**src/rtl/demux_stream.sv**
```systemverilog
// -----------------------------------------------------------------------------
// demux_stream
// Parametrised 1-to-N streaming demultiplexer. Each output channel has a
// one-entry registered stage with a valid/ready handshake. Input beats go to
// channel S. Beats whose select is out of range are accepted, discarded and
// flagged with a one-cycle err pulse.
//
// Optional feature macro: DEMUX_PKT_LOCK_EN
//   defined     : the select is latched at the first beat of a packet and held
//                 until the I_last beat, so a packet never splits across
//                 channels. busy is high while a packet is locked.
//   not defined : every beat is routed by S. busy is tied low.
//
// Ports
//   clk      in   clock, rising edge
//   rst      in   synchronous active-high reset
//   I        in   WIDTH   input data
//   I_valid  in   1       input beat present
//   I_last   in   1       final beat of packet
//   I_ready  out  1       beat accepted this cycle (combinational)
//   S        in   SW      channel select, SW = $clog2(N)
//   Y        out  N*WIDTH channel k data on Y[k*WIDTH +: WIDTH]
//   Y_valid  out  N       per-channel beat present
//   Y_last   out  N       per-channel last flag
//   Y_ready  in   N       per-channel consumer ready
//   err      out  1       one-cycle pulse per discarded out-of-range beat
//   busy     out  1       a packet is locked
// -----------------------------------------------------------------------------
module demux_stream #(
   parameter int WIDTH = 8,
   parameter int N     = 4
) (
   input  logic                 clk,
   input  logic                 rst,
   input  logic [WIDTH-1:0]     I,
   input  logic                 I_valid,
   input  logic                 I_last,
   output logic                 I_ready,
   input  logic [$clog2(N)-1:0] S,
   output logic [N*WIDTH-1:0]   Y,
   output logic [N-1:0]         Y_valid,
   output logic [N-1:0]         Y_last,
   input  logic [N-1:0]         Y_ready,
   output logic                 err,
   output logic                 busy
);

   localparam int SW = $clog2(N);

   logic [SW-1:0]      sel_s;
   logic [N-1:0]       hit_s;
   logic               in_range_s;
   logic               tgt_vld_s;
   logic               tgt_rdy_s;
   logic               ready_s;
   logic               acc_s;

   logic [N*WIDTH-1:0] y_r;
   logic [N-1:0]       y_valid_r;
   logic [N-1:0]       y_last_r;
   logic               err_r;

`ifdef DEMUX_PKT_LOCK_EN
   localparam logic [0:0] ST_IDLE = 1'b0;
   localparam logic [0:0] ST_LOCK = 1'b1;

   logic [0:0]    state_r;
   logic [SW-1:0] lsel_r;

   // Packet lock FSM: latch the select on the first beat of a multi-beat packet.
   always_ff @(posedge clk) begin
      if (rst) begin
         state_r <= ST_IDLE;
         lsel_r  <= {SW{1'b0}};
      end else begin
         case (state_r)
            ST_IDLE: begin
               // Out-of-range selects are latched too, so the whole packet is dropped.
               if (acc_s && !I_last) begin
                  state_r <= ST_LOCK;
                  lsel_r  <= S;
               end else begin
                  state_r <= ST_IDLE;
               end
            end
            ST_LOCK: begin
               if (acc_s && I_last) begin
                  state_r <= ST_IDLE;
               end else begin
                  state_r <= ST_LOCK;
               end
            end
            default: begin
               state_r <= ST_IDLE;
            end
         endcase
      end
   end

   // Effective select: the latched channel while locked, else the live select.
   always_comb begin
      if (state_r == ST_LOCK) begin
         sel_s = lsel_r;
      end else begin
         sel_s = S;
      end
   end

   assign busy = (state_r == ST_LOCK);
`else
   assign sel_s = S;
   assign busy  = 1'b0;
`endif

   // One-hot channel decode. An all-zero vector means the select is out of range.
   always_comb begin
      hit_s = {N{1'b0}};
      for (int k = 0; k < N; k++) begin
         hit_s[k] = (sel_s == SW'(k));
      end
   end

   assign in_range_s = |hit_s;
   assign tgt_vld_s  = |(hit_s & y_valid_r);
   assign tgt_rdy_s  = |(hit_s & Y_ready);

   // Input ready: the target stage is empty or pops this cycle.
   // Beats with an out-of-range select are always taken, then dropped.
   always_comb begin
      if (in_range_s) begin
         ready_s = !tgt_vld_s || tgt_rdy_s;
      end else begin
         ready_s = 1'b1;
      end
   end

   assign acc_s = I_valid && ready_s;

   // Per-channel output stages. A load wins over a pop in the same cycle.
   // Data and last are held, not cleared, when a beat pops.
   always_ff @(posedge clk) begin
      if (rst) begin
         y_r       <= {(N*WIDTH){1'b0}};
         y_valid_r <= {N{1'b0}};
         y_last_r  <= {N{1'b0}};
         err_r     <= 1'b0;
      end else begin
         for (int k = 0; k < N; k++) begin
            if (acc_s && hit_s[k]) begin
               y_r[k*WIDTH +: WIDTH] <= I;
               y_last_r[k]           <= I_last;
               y_valid_r[k]          <= 1'b1;
            end else if (y_valid_r[k] && Y_ready[k]) begin
               y_valid_r[k] <= 1'b0;
            end else begin
               y_valid_r[k] <= y_valid_r[k];
            end
         end
         err_r <= acc_s && !in_range_s;
      end
   end

   assign I_ready = ready_s;
   assign Y       = y_r;
   assign Y_valid = y_valid_r;
   assign Y_last  = y_last_r;
   assign err     = err_r;

endmodule

```
**config.mk**
```make
export PLATFORM = ihp-sg13g2
export DESIGN_NAME = demux_stream
export DESIGN_NICKNAME = d
export VERILOG_FILES = /design/src/rtl/demux_stream.sv
export SDC_FILE = /design/constraint.sdc
export NUM_CORES = 1
export LEC_CHECK = 0
export BUFFER_PORTS_ARGS = -buffer_cell sg13g2_buf_4
export CAP_MARGIN = 20
export CORE_MARGIN = 22
export CORE_UTILIZATION = 50
export DETAILED_ROUTE_END_ITERATION = 8
export MAX_ROUTING_LAYER = Metal4
export PLACE_DENSITY = 0.79
export SLEW_MARGIN = 20
export SYNTH_ARGS = -nofsm -noshare
export SYNTH_HDL_FRONTEND = slang
export SYNTH_SLANG_ARGS = --single-unit
```
**constraint.sdc**
```tcl
create_clock -name clk -period 0.9 [get_ports clk]
set_input_delay 0.045 -clock clk [delete_from_list [all_inputs] [get_ports clk]]
set_output_delay 0.045 -clock clk [all_outputs]
set_load 0.01 [all_outputs]
```
**ihp-sg13g2_excerpts/config.mk**
```make
# Excerpt of ihp-sg13g2/config.mk
# A value set with ?= is a default, which the design's own settings replace.
export DONT_USE_CELLS += \
sg13g2_lgcp_1 \
sg13g2_sighold \
sg13g2_slgcp_1 \
sg13g2_dfrbp_2
export CORE_MARGIN ?= 17.5
export PLACE_DENSITY ?= 0.65
export MIN_ROUTING_LAYER    ?= Metal2
export MAX_ROUTING_LAYER    ?= Metal5
```
**ihp-sg13g2_excerpts/tech.lef**
```lef
# Excerpt of ihp-sg13g2/lef/sg13g2_tech.lef
LAYER Metal1
  TYPE ROUTING ;
  DIRECTION HORIZONTAL ;
  PITCH 0.42 ;
  WIDTH 0.16 ;
END Metal1
LAYER Metal2
  TYPE ROUTING ;
  DIRECTION VERTICAL ;
  PITCH 0.48 ;
  WIDTH 0.20 ;
END Metal2
LAYER Metal3
  TYPE ROUTING ;
  DIRECTION HORIZONTAL ;
  PITCH 0.42 ;
  WIDTH 0.20 ;
END Metal3
LAYER Metal4
  TYPE ROUTING ;
  DIRECTION VERTICAL ;
  PITCH 0.48 ;
  WIDTH 0.20 ;
END Metal4
LAYER Metal5
  TYPE ROUTING ;
  DIRECTION HORIZONTAL ;
  PITCH 0.42 ;
  WIDTH 0.20 ;
END Metal5
# Excerpt of ihp-sg13g2/lef/sg13g2_stdcell.lef
SITE CoreSite
  CLASS CORE ;
  SIZE 0.48 BY 3.78 ;
END CoreSite
```
**ihp-sg13g2_excerpts/setRC.tcl**
```tcl
# Excerpt of ihp-sg13g2/setRC.tcl
# kohm/um and pF/um, for estimates until the routed wires are extracted.
set_layer_rc -layer Metal2 -resistance 2.53519E-03 -capacitance 1.69121E-04
set_layer_rc -layer Metal3 -resistance 1.54329E-03 -capacitance 1.82832E-04
set_layer_rc -layer Metal4 -resistance 6.31424E-04 -capacitance 1.66454E-04
set_layer_rc -layer Metal5 -resistance 6.84051E-04 -capacitance 8.57431E-05
set_wire_rc -signal -resistance 2.07259E-03 -capacitance 1.73072E-04
set_wire_rc -clock -resistance 2.48603E-03 -capacitance 1.44812E-04
```
**ihp-sg13g2_excerpts/cells.lib**
```liberty
/* An excerpt, not the whole library; the values are those that the flow read. It holds, for a
   selection of cell families, the type with the most total area after synthesis. Some cells of the
   worst setup path after synthesis are included. Some of that path's arcs have their delay table,
   with only the index points near the path's slews and loads. Of an arc's conditions, only those
   that set its delay on the path are kept. Further tables are examples, with their first few index
   points only. Other cells, attributes and tables are omitted. */
/* ihp-sg13g2/lib/sg13g2_stdcell_typ_1p20V_25C.lib */
library (sg13g2_stdcell_typ_1p20V_25C) {
  delay_model : table_lookup;
  capacitive_load_unit (1,pf);
  leakage_power_unit : "1pW";
  time_unit : "1ns";
  voltage_unit : "1V";
  nom_temperature : 25;
  nom_voltage : 1.2;
  operating_conditions (sg13g2_stdcell_typ_1p20V_25C) {
    process : 1;
    temperature : 25;
    voltage : 1.2;
  }
  power_lut_template (POWER_7x7ds1) {
    variable_1 : input_transition_time;
    variable_2 : total_output_net_capacitance;
  }
  lu_table_template (TIMING_DELAY_7x7ds1) {
    variable_1 : input_net_transition;
    variable_2 : total_output_net_capacitance;
  }
  power_lut_template (passive_POWER_7x1ds1) {
    variable_1 : input_transition_time;
  }
  cell (sg13g2_and3_1) {
    area : 12.7008;
    pin (X) {
      direction : "output";
      function : "(A*B*C)";
      timing () {
        related_pin : "B";
        timing_sense : positive_unate;
        timing_type : combinational;
        cell_rise (TIMING_DELAY_7x7ds1) {
          index_1 ("0.0186, 0.0966");
          index_2 ("0.001, 0.0234");
          values ( \
            "0.0991048, 0.174572", \
            "0.129781, 0.205969" \
          );
        }
      }
    }
    pin (A) {
      direction : "input";
      capacitance : 0.00253572;
      rise_capacitance : 0.0025286;
      fall_capacitance : 0.00254283;
    }
    pin (B) {
      direction : "input";
      capacitance : 0.00251441;
      rise_capacitance : 0.00255653;
      fall_capacitance : 0.00247229;
    }
    pin (C) {
      direction : "input";
      capacitance : 0.00252248;
      rise_capacitance : 0.00257661;
      fall_capacitance : 0.00246835;
    }
  }
  cell (sg13g2_buf_4) {
    area : 14.5152;
    cell_leakage_power : 337.354;
    pin (X) {
      direction : "output";
      function : "A";
    }
    pin (A) {
      direction : "input";
      capacitance : 0.00370215;
      rise_capacitance : 0.0038592;
      fall_capacitance : 0.00354511;
    }
  }
  cell (sg13g2_buf_8) {
    area : 23.5872;
    pin (X) {
      direction : "output";
      function : "A";
      timing () {
        related_pin : "A";
        timing_sense : positive_unate;
        timing_type : combinational;
        cell_rise (TIMING_DELAY_7x7ds1) {
          index_1 ("0.0186, 0.0966");
          index_2 ("0.001, 0.1872");
          values ( \
            "0.0558704, 0.128711", \
            "0.0936785, 0.167695" \
          );
        }
      }
    }
    pin (A) {
      direction : "input";
      capacitance : 0.00856578;
      rise_capacitance : 0.00870885;
      fall_capacitance : 0.00842272;
    }
  }
  cell (sg13g2_dfrbpq_1) {
    area : 48.9888;
    cell_leakage_power : 510.516;
    pin (Q) {
      direction : "output";
      function : "IQ";
      timing () {
        related_pin : "CLK";
        timing_sense : non_unate;
        timing_type : rising_edge;
        cell_fall (TIMING_DELAY_7x7ds1) {
          index_1 ("0.0186, 0.0966");
          index_2 ("0.001, 0.0234");
          values ( \
            "0.154285, 0.209118", \
            "0.191894, 0.246853" \
          );
        }
      }
    }
    pin (CLK) {
      direction : "input";
      capacitance : 0.00276968;
      rise_capacitance : 0.00296935;
      fall_capacitance : 0.00253673;
      internal_power () {
        rise_power (passive_POWER_7x1ds1) {
          index_1 ("0.0186, 0.0966, 0.174");
          values ( \
            "0.0110468, 0.0106605, 0.0106869" \
          );
        }
      }
    }
    pin (D) {
      direction : "input";
      capacitance : 0.00141962;
      rise_capacitance : 0.00140953;
      fall_capacitance : 0.00142972;
    }
    pin (RESET_B) {
      direction : "input";
      capacitance : 0.00508666;
      rise_capacitance : 0.00509659;
      fall_capacitance : 0.00507838;
    }
    ff (IQ,IQN) {
      clear : "RESET_B'";
      clocked_on : "CLK";
      next_state : "D";
    }
  }
  cell (sg13g2_mux2_1) {
    area : 18.144;
    cell_leakage_power : 246.339;
    pin (X) {
      direction : "output";
      function : "(!S*A0)+(S*A1)";
      timing () {
        related_pin : "S";
        timing_sense : negative_unate;
        timing_type : combinational;
        when : "(A0 * !A1)";
        cell_fall (TIMING_DELAY_7x7ds1) {
          index_1 ("0.0186, 0.0966, 0.174");
          index_2 ("0.001, 0.0234, 0.039");
          values ( \
            "0.138607, 0.204684, 0.240811", \
            "0.171992, 0.237997, 0.274246", \
            "0.193266, 0.259153, 0.295551" \
          );
        }
      }
      internal_power () {
        related_pin : "S";
        rise_power (POWER_7x7ds1) {
          index_1 ("0.0186, 0.0966, 0.174");
          index_2 ("0.001, 0.0234");
          values ( \
            "0.00907677, 0.00945737", \
            "0.00898543, 0.00934673", \
            "0.00895423, 0.00924473" \
          );
        }
      }
    }
    pin (A0) {
      direction : "input";
      capacitance : 0.00278055;
      rise_capacitance : 0.00282301;
      fall_capacitance : 0.00273808;
    }
    pin (A1) {
      direction : "input";
      capacitance : 0.00288461;
      rise_capacitance : 0.0029269;
      fall_capacitance : 0.00284232;
    }
    pin (S) {
      direction : "input";
      capacitance : 0.00505031;
      rise_capacitance : 0.00509659;
      fall_capacitance : 0.00500403;
    }
  }
  cell (sg13g2_nand2b_1) {
    area : 9.072;
    pin (Y) {
      direction : "output";
      function : "!(!A_N*B)";
      timing () {
        related_pin : "B";
        timing_sense : negative_unate;
        timing_type : combinational;
        cell_rise (TIMING_DELAY_7x7ds1) {
          index_1 ("0.0186, 0.0966, 0.174");
          index_2 ("0.001, 0.0234, 0.039");
          values ( \
            "0.0261567, 0.0904872, 0.133911", \
            "0.0523392, 0.133828, 0.178331", \
            "0.0661732, 0.168479, 0.217948" \
          );
        }
      }
    }
    pin (A_N) {
      direction : "input";
      capacitance : 0.00224218;
      rise_capacitance : 0.0022721;
      fall_capacitance : 0.00221226;
    }
    pin (B) {
      direction : "input";
      capacitance : 0.00302537;
      rise_capacitance : 0.00314371;
      fall_capacitance : 0.00290704;
    }
  }
  cell (sg13g2_nor2b_1) {
    area : 9.072;
    cell_leakage_power : 130.258;
    pin (Y) {
      direction : "output";
      function : "!(A+!B_N)";
    }
    pin (A) {
      direction : "input";
      capacitance : 0.00292348;
      rise_capacitance : 0.00299738;
      fall_capacitance : 0.00284958;
    }
    pin (B_N) {
      direction : "input";
      capacitance : 0.00226593;
      rise_capacitance : 0.00229613;
      fall_capacitance : 0.00223574;
    }
  }
}
```
=== Word level (Yosys, flattened, before mapping) ===
Index checks and enable logic that the tools add are counted.

* Bits in latches: 0
* Memory bits (read-only): 0
* Bits of input ports: 18
* RAM bits: 0
* Memories: 0
* Word-level logic and storage cells: 48
* Register bits after elaboration: 41

* Shift operators: 0
* Divide/modulo/power cells: 0
* Add/subtract/negate cells: 0
* Eq/ne operators: 3
* Bitwise gates (word level): 2
* Magnitude comparators: 0
* Muxes and demuxes: 9
* Reductions and logical operators: 21
* Multiply operators: 0

{| class="wikitable"
|+ Operators by type and width
! operator !! number
|-
| $reduce_or A4 Y1 || 3
|-
| $logic_and A1 B1 Y1 || 10
|-
| $mux W1 || 9
|-
| $and A4 B4 Y4 || 2
|-
| $reduce_bool A2 Y1 || 4
|-
| $eq A2 B2 Y1 const B || 2
|-
| $eq A2 B1 Y1 const B || 1
|-
| $logic_not A1 Y1 || 2
|-
| $logic_not A2 Y1 || 1
|-
| $logic_or A1 B1 Y1 || 1
|}

=== Longest topological paths before layout ===
* Word-level depth: 9
* Depth in mapped cells: 5

=== Least setup slack after synthesis ===
No wires, ideal clock.

* Kind: reg2reg
* Start point: register y_valid_r[0] (netlist: Y_valid[0])
* End point: register y_r[0] (netlist: Y[0])
* Path slack: 0.167 ns
* Path buffers: 1
* Stages on the path, launching flop included: 5
* Data required time: 0.778 ns
* Data arrival time: 0.612 ns
* Clock period less this slack: 0.733 ns
* Path through: dfrbpq_1 -> nand2b_1 -> and3_1 -> buf_8 -> mux2_1

* Cells in the longest elaborated chain, start to end: 7

{| class="wikitable"
|+ RTL lines
! element !! line !! text
|-
| from (decl) || 59 || <nowiki>logic [N-1:0] y_valid_r;</nowiki>
|-
| from (signal assigned) || 144 || <nowiki>y_valid_r <= {N{1'b0}};</nowiki>
|-
| from (signal, indexed assignment) || 156 || <nowiki>y_valid_r[k] <= y_valid_r[k];</nowiki>
|-
| $and A4 B4 Y4 || 124 || <nowiki>assign tgt_vld_s = |(hit_s & y_valid_r);</nowiki>
|-
| $reduce_or A4 Y1 || 124 ||
|-
| $logic_not A1 Y1 || 131 || <nowiki>ready_s = !tgt_vld_s || tgt_rdy_s;</nowiki>
|-
| $logic_or A1 B1 Y1 || 131 ||
|-
| $mux W1 || 130 || <nowiki>if (in_range_s) begin</nowiki>
|-
| $logic_and A1 B1 Y1 || 137 || <nowiki>assign acc_s = I_valid && ready_s;</nowiki>
|-
| $logic_and A1 B1 Y1 || 149 || <nowiki>if (acc_s && hit_s[k]) begin</nowiki>
|-
| to (signal assigned) || 143 || <nowiki>y_r <= {(N*WIDTH){1'b0}};</nowiki>
|-
| to (decl) || 58 || <nowiki>logic [N*WIDTH-1:0] y_r;</nowiki>
|}

No other way between the ends.
A chain may end at the register's enable or synchronous reset.

=== Worst setup path after layout ===
* Start point: register y_valid_r[3] (netlist: Y_valid[3])
* End point: register y_r[28] (netlist: Y[28])

Same word-level chain as after synthesis.

=== The excerpt's cells in the synthesized netlist ===
{| class="wikitable"
|+ Instances and area
! cell !! number !! area of all instances (sq um)
|-
| dfrbpq_1 || 40 || 1,959.6
|-
| mux2_1 || 36 || 653.2
|-
| nor2b_1 || 45 || 408.2
|-
| buf_4 || 4 || 58.1
|-
| buf_8 || 1 || 23.6
|-
| and3_1 || 1 || 12.7
|-
| nand2b_1 || 1 || 9.1
|-
| other types (12) || 23 || 243.1
|-
| all cells || 151 || 3,367.5
|}

=== Cell delays on the worst setup path before layout ===
No wires, ideal clock.

* Kind: reg2reg
* Launch clock arrival: 0.0000 ns

{| class="wikitable"
|+ Arc by arc
! cell !! arc !! transitions !! slew at the input (ns) !! load capacitance (pF) !! cell delay (ns)
|-
| dfrbpq_1 || CLK to Q || rise to fall || 0.0000 || 0.0129 || 0.1744
|-
| nand2b_1 || B to Y || fall to rise || 0.0486 || 0.0084 || 0.0596
|-
| and3_1 || B to X || rise to rise || 0.0534 || 0.0087 || 0.1389
|-
| buf_8 || A to X || rise to rise || 0.0540 || 0.0459 || 0.0907
|-
| mux2_1 || S to X || rise to fall || 0.0375 || 0.0014 || 0.1480
|}

* Data arrival time: 0.6116 ns
* Data required time: 0.7781 ns
* Path slack: 0.1666 ns

==> flow_summary.toml <==
[timing]
finalHoldViolCount = 0
setup_viol = 0
tns_ns = 0
min_period_ns = 0.827
slew_viol_final = 0
drv_fanout = 0
finClkSkew_ns = 0.00623
worst_pin_slew_ns = 0.232
maxSlewHeadroom_pct = 90.8
fmax_ghz = 1.21
finalCritPeriodShare_pct = 91.8

[placement]
place.gp.congestion = 0.642
dp_hpwl_mm = 5.30
io_buffers = 58

[synthesis]
yosysWarnings = 1
synth-main-ff-cell = "dfrbpq_1"
synth_seq_cells = 40
synth_largest_area_cell = "dfrbpq_1"
synth_top_area_share_pct = 58.2
synthCells = 151
syn_avg_cell_area_um2 = 22.3
synth_cell_types = 19
synth_seq_area_share_pct = 58.2
synth.most_common_cell = "nor2b_1"
synth.area.top_cells = "dfrbpq_1, mux2_1, nor2b_1"
synth_area_um2 = 3370
synth_top_cells_by_count = "nor2b_1, dfrbpq_1, mux2_1, buf_1"

[critical_path]
startpoint_type = "flip-flop"
path_class = "reg2reg"
end_kind = "flip-flop"
crit_end = "Y[28]$_SDFFE_PP0P_"
r2r-start = "Y_valid[3]$_SDFFE_PP0P_"
cp-startpoint = "Y_valid[3]$_SDFFE_PP0P_"
critPathArrivalTime_ns = 0.93
ff2ff_path_depth = 5
critPathMaxFanout = 5
r2r_end = "Y[28]$_SDFFE_PP0P_"
rrSetupSlack_ns = 0.07
required_ns = 1.00

[clock_network]
clockBufferDepth = 2
htree_levels = 3
cts_root_buf = "buf_4"
clock_latency_ns = 0.22
hold_buffers = 0
cts_tree = "built"
numCtsBuffers = 9
cts_num_sinks = 40
path_clk_slew_ns = 0.05

[grt]
grt_max_degree = 9
grt_pass1_vias = 1399
grt-ovfl-total = 0
grt_pass1_wl_mm = 9.77
grt.total_usage_pct = 8.14
antenna_found_initial = 0

[floorplan]
core_area_um2 = 6480
start_util_pct = 52.0
die_area_um2 = 15900
ios = 61
tapcell.inserted = 0
dieWidth_um = 126
dieHeight_um = 126
rows = 21

[detailed_routing]
post_drt_wl_per_cell_um = 24.4
drt-total-wl_mm = 6.47
drtIter0Drc = 57
routed-via-count = 1280
drt_pass1_iterations = 4
wl_metal3_mm = 2.91
drt-metal2-wl_mm = 3.53
wl_metal4_um = 23
avgViaCountPerCell = 4.83
drc = 0
postRouteAntennaNets = 0

[run_status]
outcome = "complete, no violations"

[power_and_ir_drop]
power_w = 0.00356
p_leak_nw = 148
peakVddDrop_uv = 4630
cellPowerDensity_nw_per_um2 = 764

[cells_and_area]
drive_above_1_share_pct = 30.2
fillers = 300
area_delta_synth_final_pct = 38.5
final_nets = 285
diodes = 0

[job]
cap_violations = 0

[worst_hold_path]
min_path_type = "in2reg"
critical path, cell delays in order (launching register included):
cell and delay (ns):
dfrbpq_2 0.20, nand2b_2 0.04, nand4_1 0.09, buf_2 0.11
buf_2 0.12, mux2_1 0.15
report_power, final:
group	switching (W)	internal, W	total [W]
Sequential	0.0000203	0.00248	0.00250
Clock	0.000379	0.000366	0.000745
Combinational	0.000130	0.000192	0.000322
Total	0.000529	0.00303	0.00356
cell families after synthesis:
family                 share of synthesized area [%]
and+or+nand+nor                                 15.6
buffers and inverters                           4.20
muxes                                           20.5
DFF                                             58.2
AOI/OAI and AO/OA                               1.08
other                                          0.431
through the flow:
stage / hold slack [ns] / utilization, % / cells / area (um^2) / setup WS (ns)
floorplan: 0.186 / - / 191 / 3660 / 0.167
global placement: 0.282 / 69.6 / 253 / 4510 / 0.0178
detailed placement: 0.282 / 69.6 / 253 / 4510 / 0.00736
CTS: 0.0482 / 71.6 / 262 / 4640 / 0.0113
global route: 0.0450 / 72.0 / 265 / 4660 / -0.00365
finish: 0.0577 / 72.0 / 265 / 4660 / 0.0734
timing repair:
item                                    CTS  global route
hold endpoints to repair                  0             0
pin swaps                                 1             0
endpoints found under the setup margin    7            10
resized for setup                         0             2
setup buffers                             0             3
cell usage in the layout, fill, tap and decap left out, drive strengths merged:
| cell | instances |
|---|---|
| nand2b | 4 |
| a21oi | 4 |
| dfrbpq | 40 |
| nor2b | 46 |
| nand2 | 1 |
| nand3 | 1 |
| mux4 | 1 |
| mux2 | 36 |
| and3 | 1 |
| nand4 | 2 |
| buf | 86 |
| inv | 1 |
| tielo | 2 |
| tiehi | 40 |
how the worst min path moves through the flow:
stage                                  start                 endpoint  slack, ns  cells past startpoint
after global placement     Y[2]$_SDFFE_PP0P_                     Y[2]       0.28                      1
after floorplan                         S[1]                  I_ready       0.19                      1
after global routing              Y_ready[3]  Y_valid[3]$_SDFFE_PP0P_       0.05                      3
final                             Y_ready[3]  Y_valid[3]$_SDFFE_PP0P_       0.06                      3
after CTS                         Y_ready[3]  Y_valid[3]$_SDFFE_PP0P_       0.05                      3
after detailed placement  Y[26]$_SDFFE_PP0P_                    Y[26]       0.28                      1
final cells by class:
type / count / area [um^2] / share of cell area (%)
multi-input combinational: 96 / 1250 / 26.8
inverter: 1 / 5.44 / 0.117
sequential: 40 / 1960 / 42.1
tie: 42 / 305 / 6.54
timing repair buffer: 77 / 1010 / 21.6
clock buffer: 9 / 131 / 2.80
layer usage:
metal   share of wire, %  GRT usage (%)  vias to the layer above
Metal1                 -              -                      719
Metal2                55           14.4                      555
Metal3                45           9.57                        6
Metal4              0.36              0                        0
Metal5                 0              -                        -
registers in the layout (all words and copies together), names as in the netlist:
signal / flops
Y: 32
Y_valid: 4
Y_last: 4
Power figures use the tool's default switching activity.
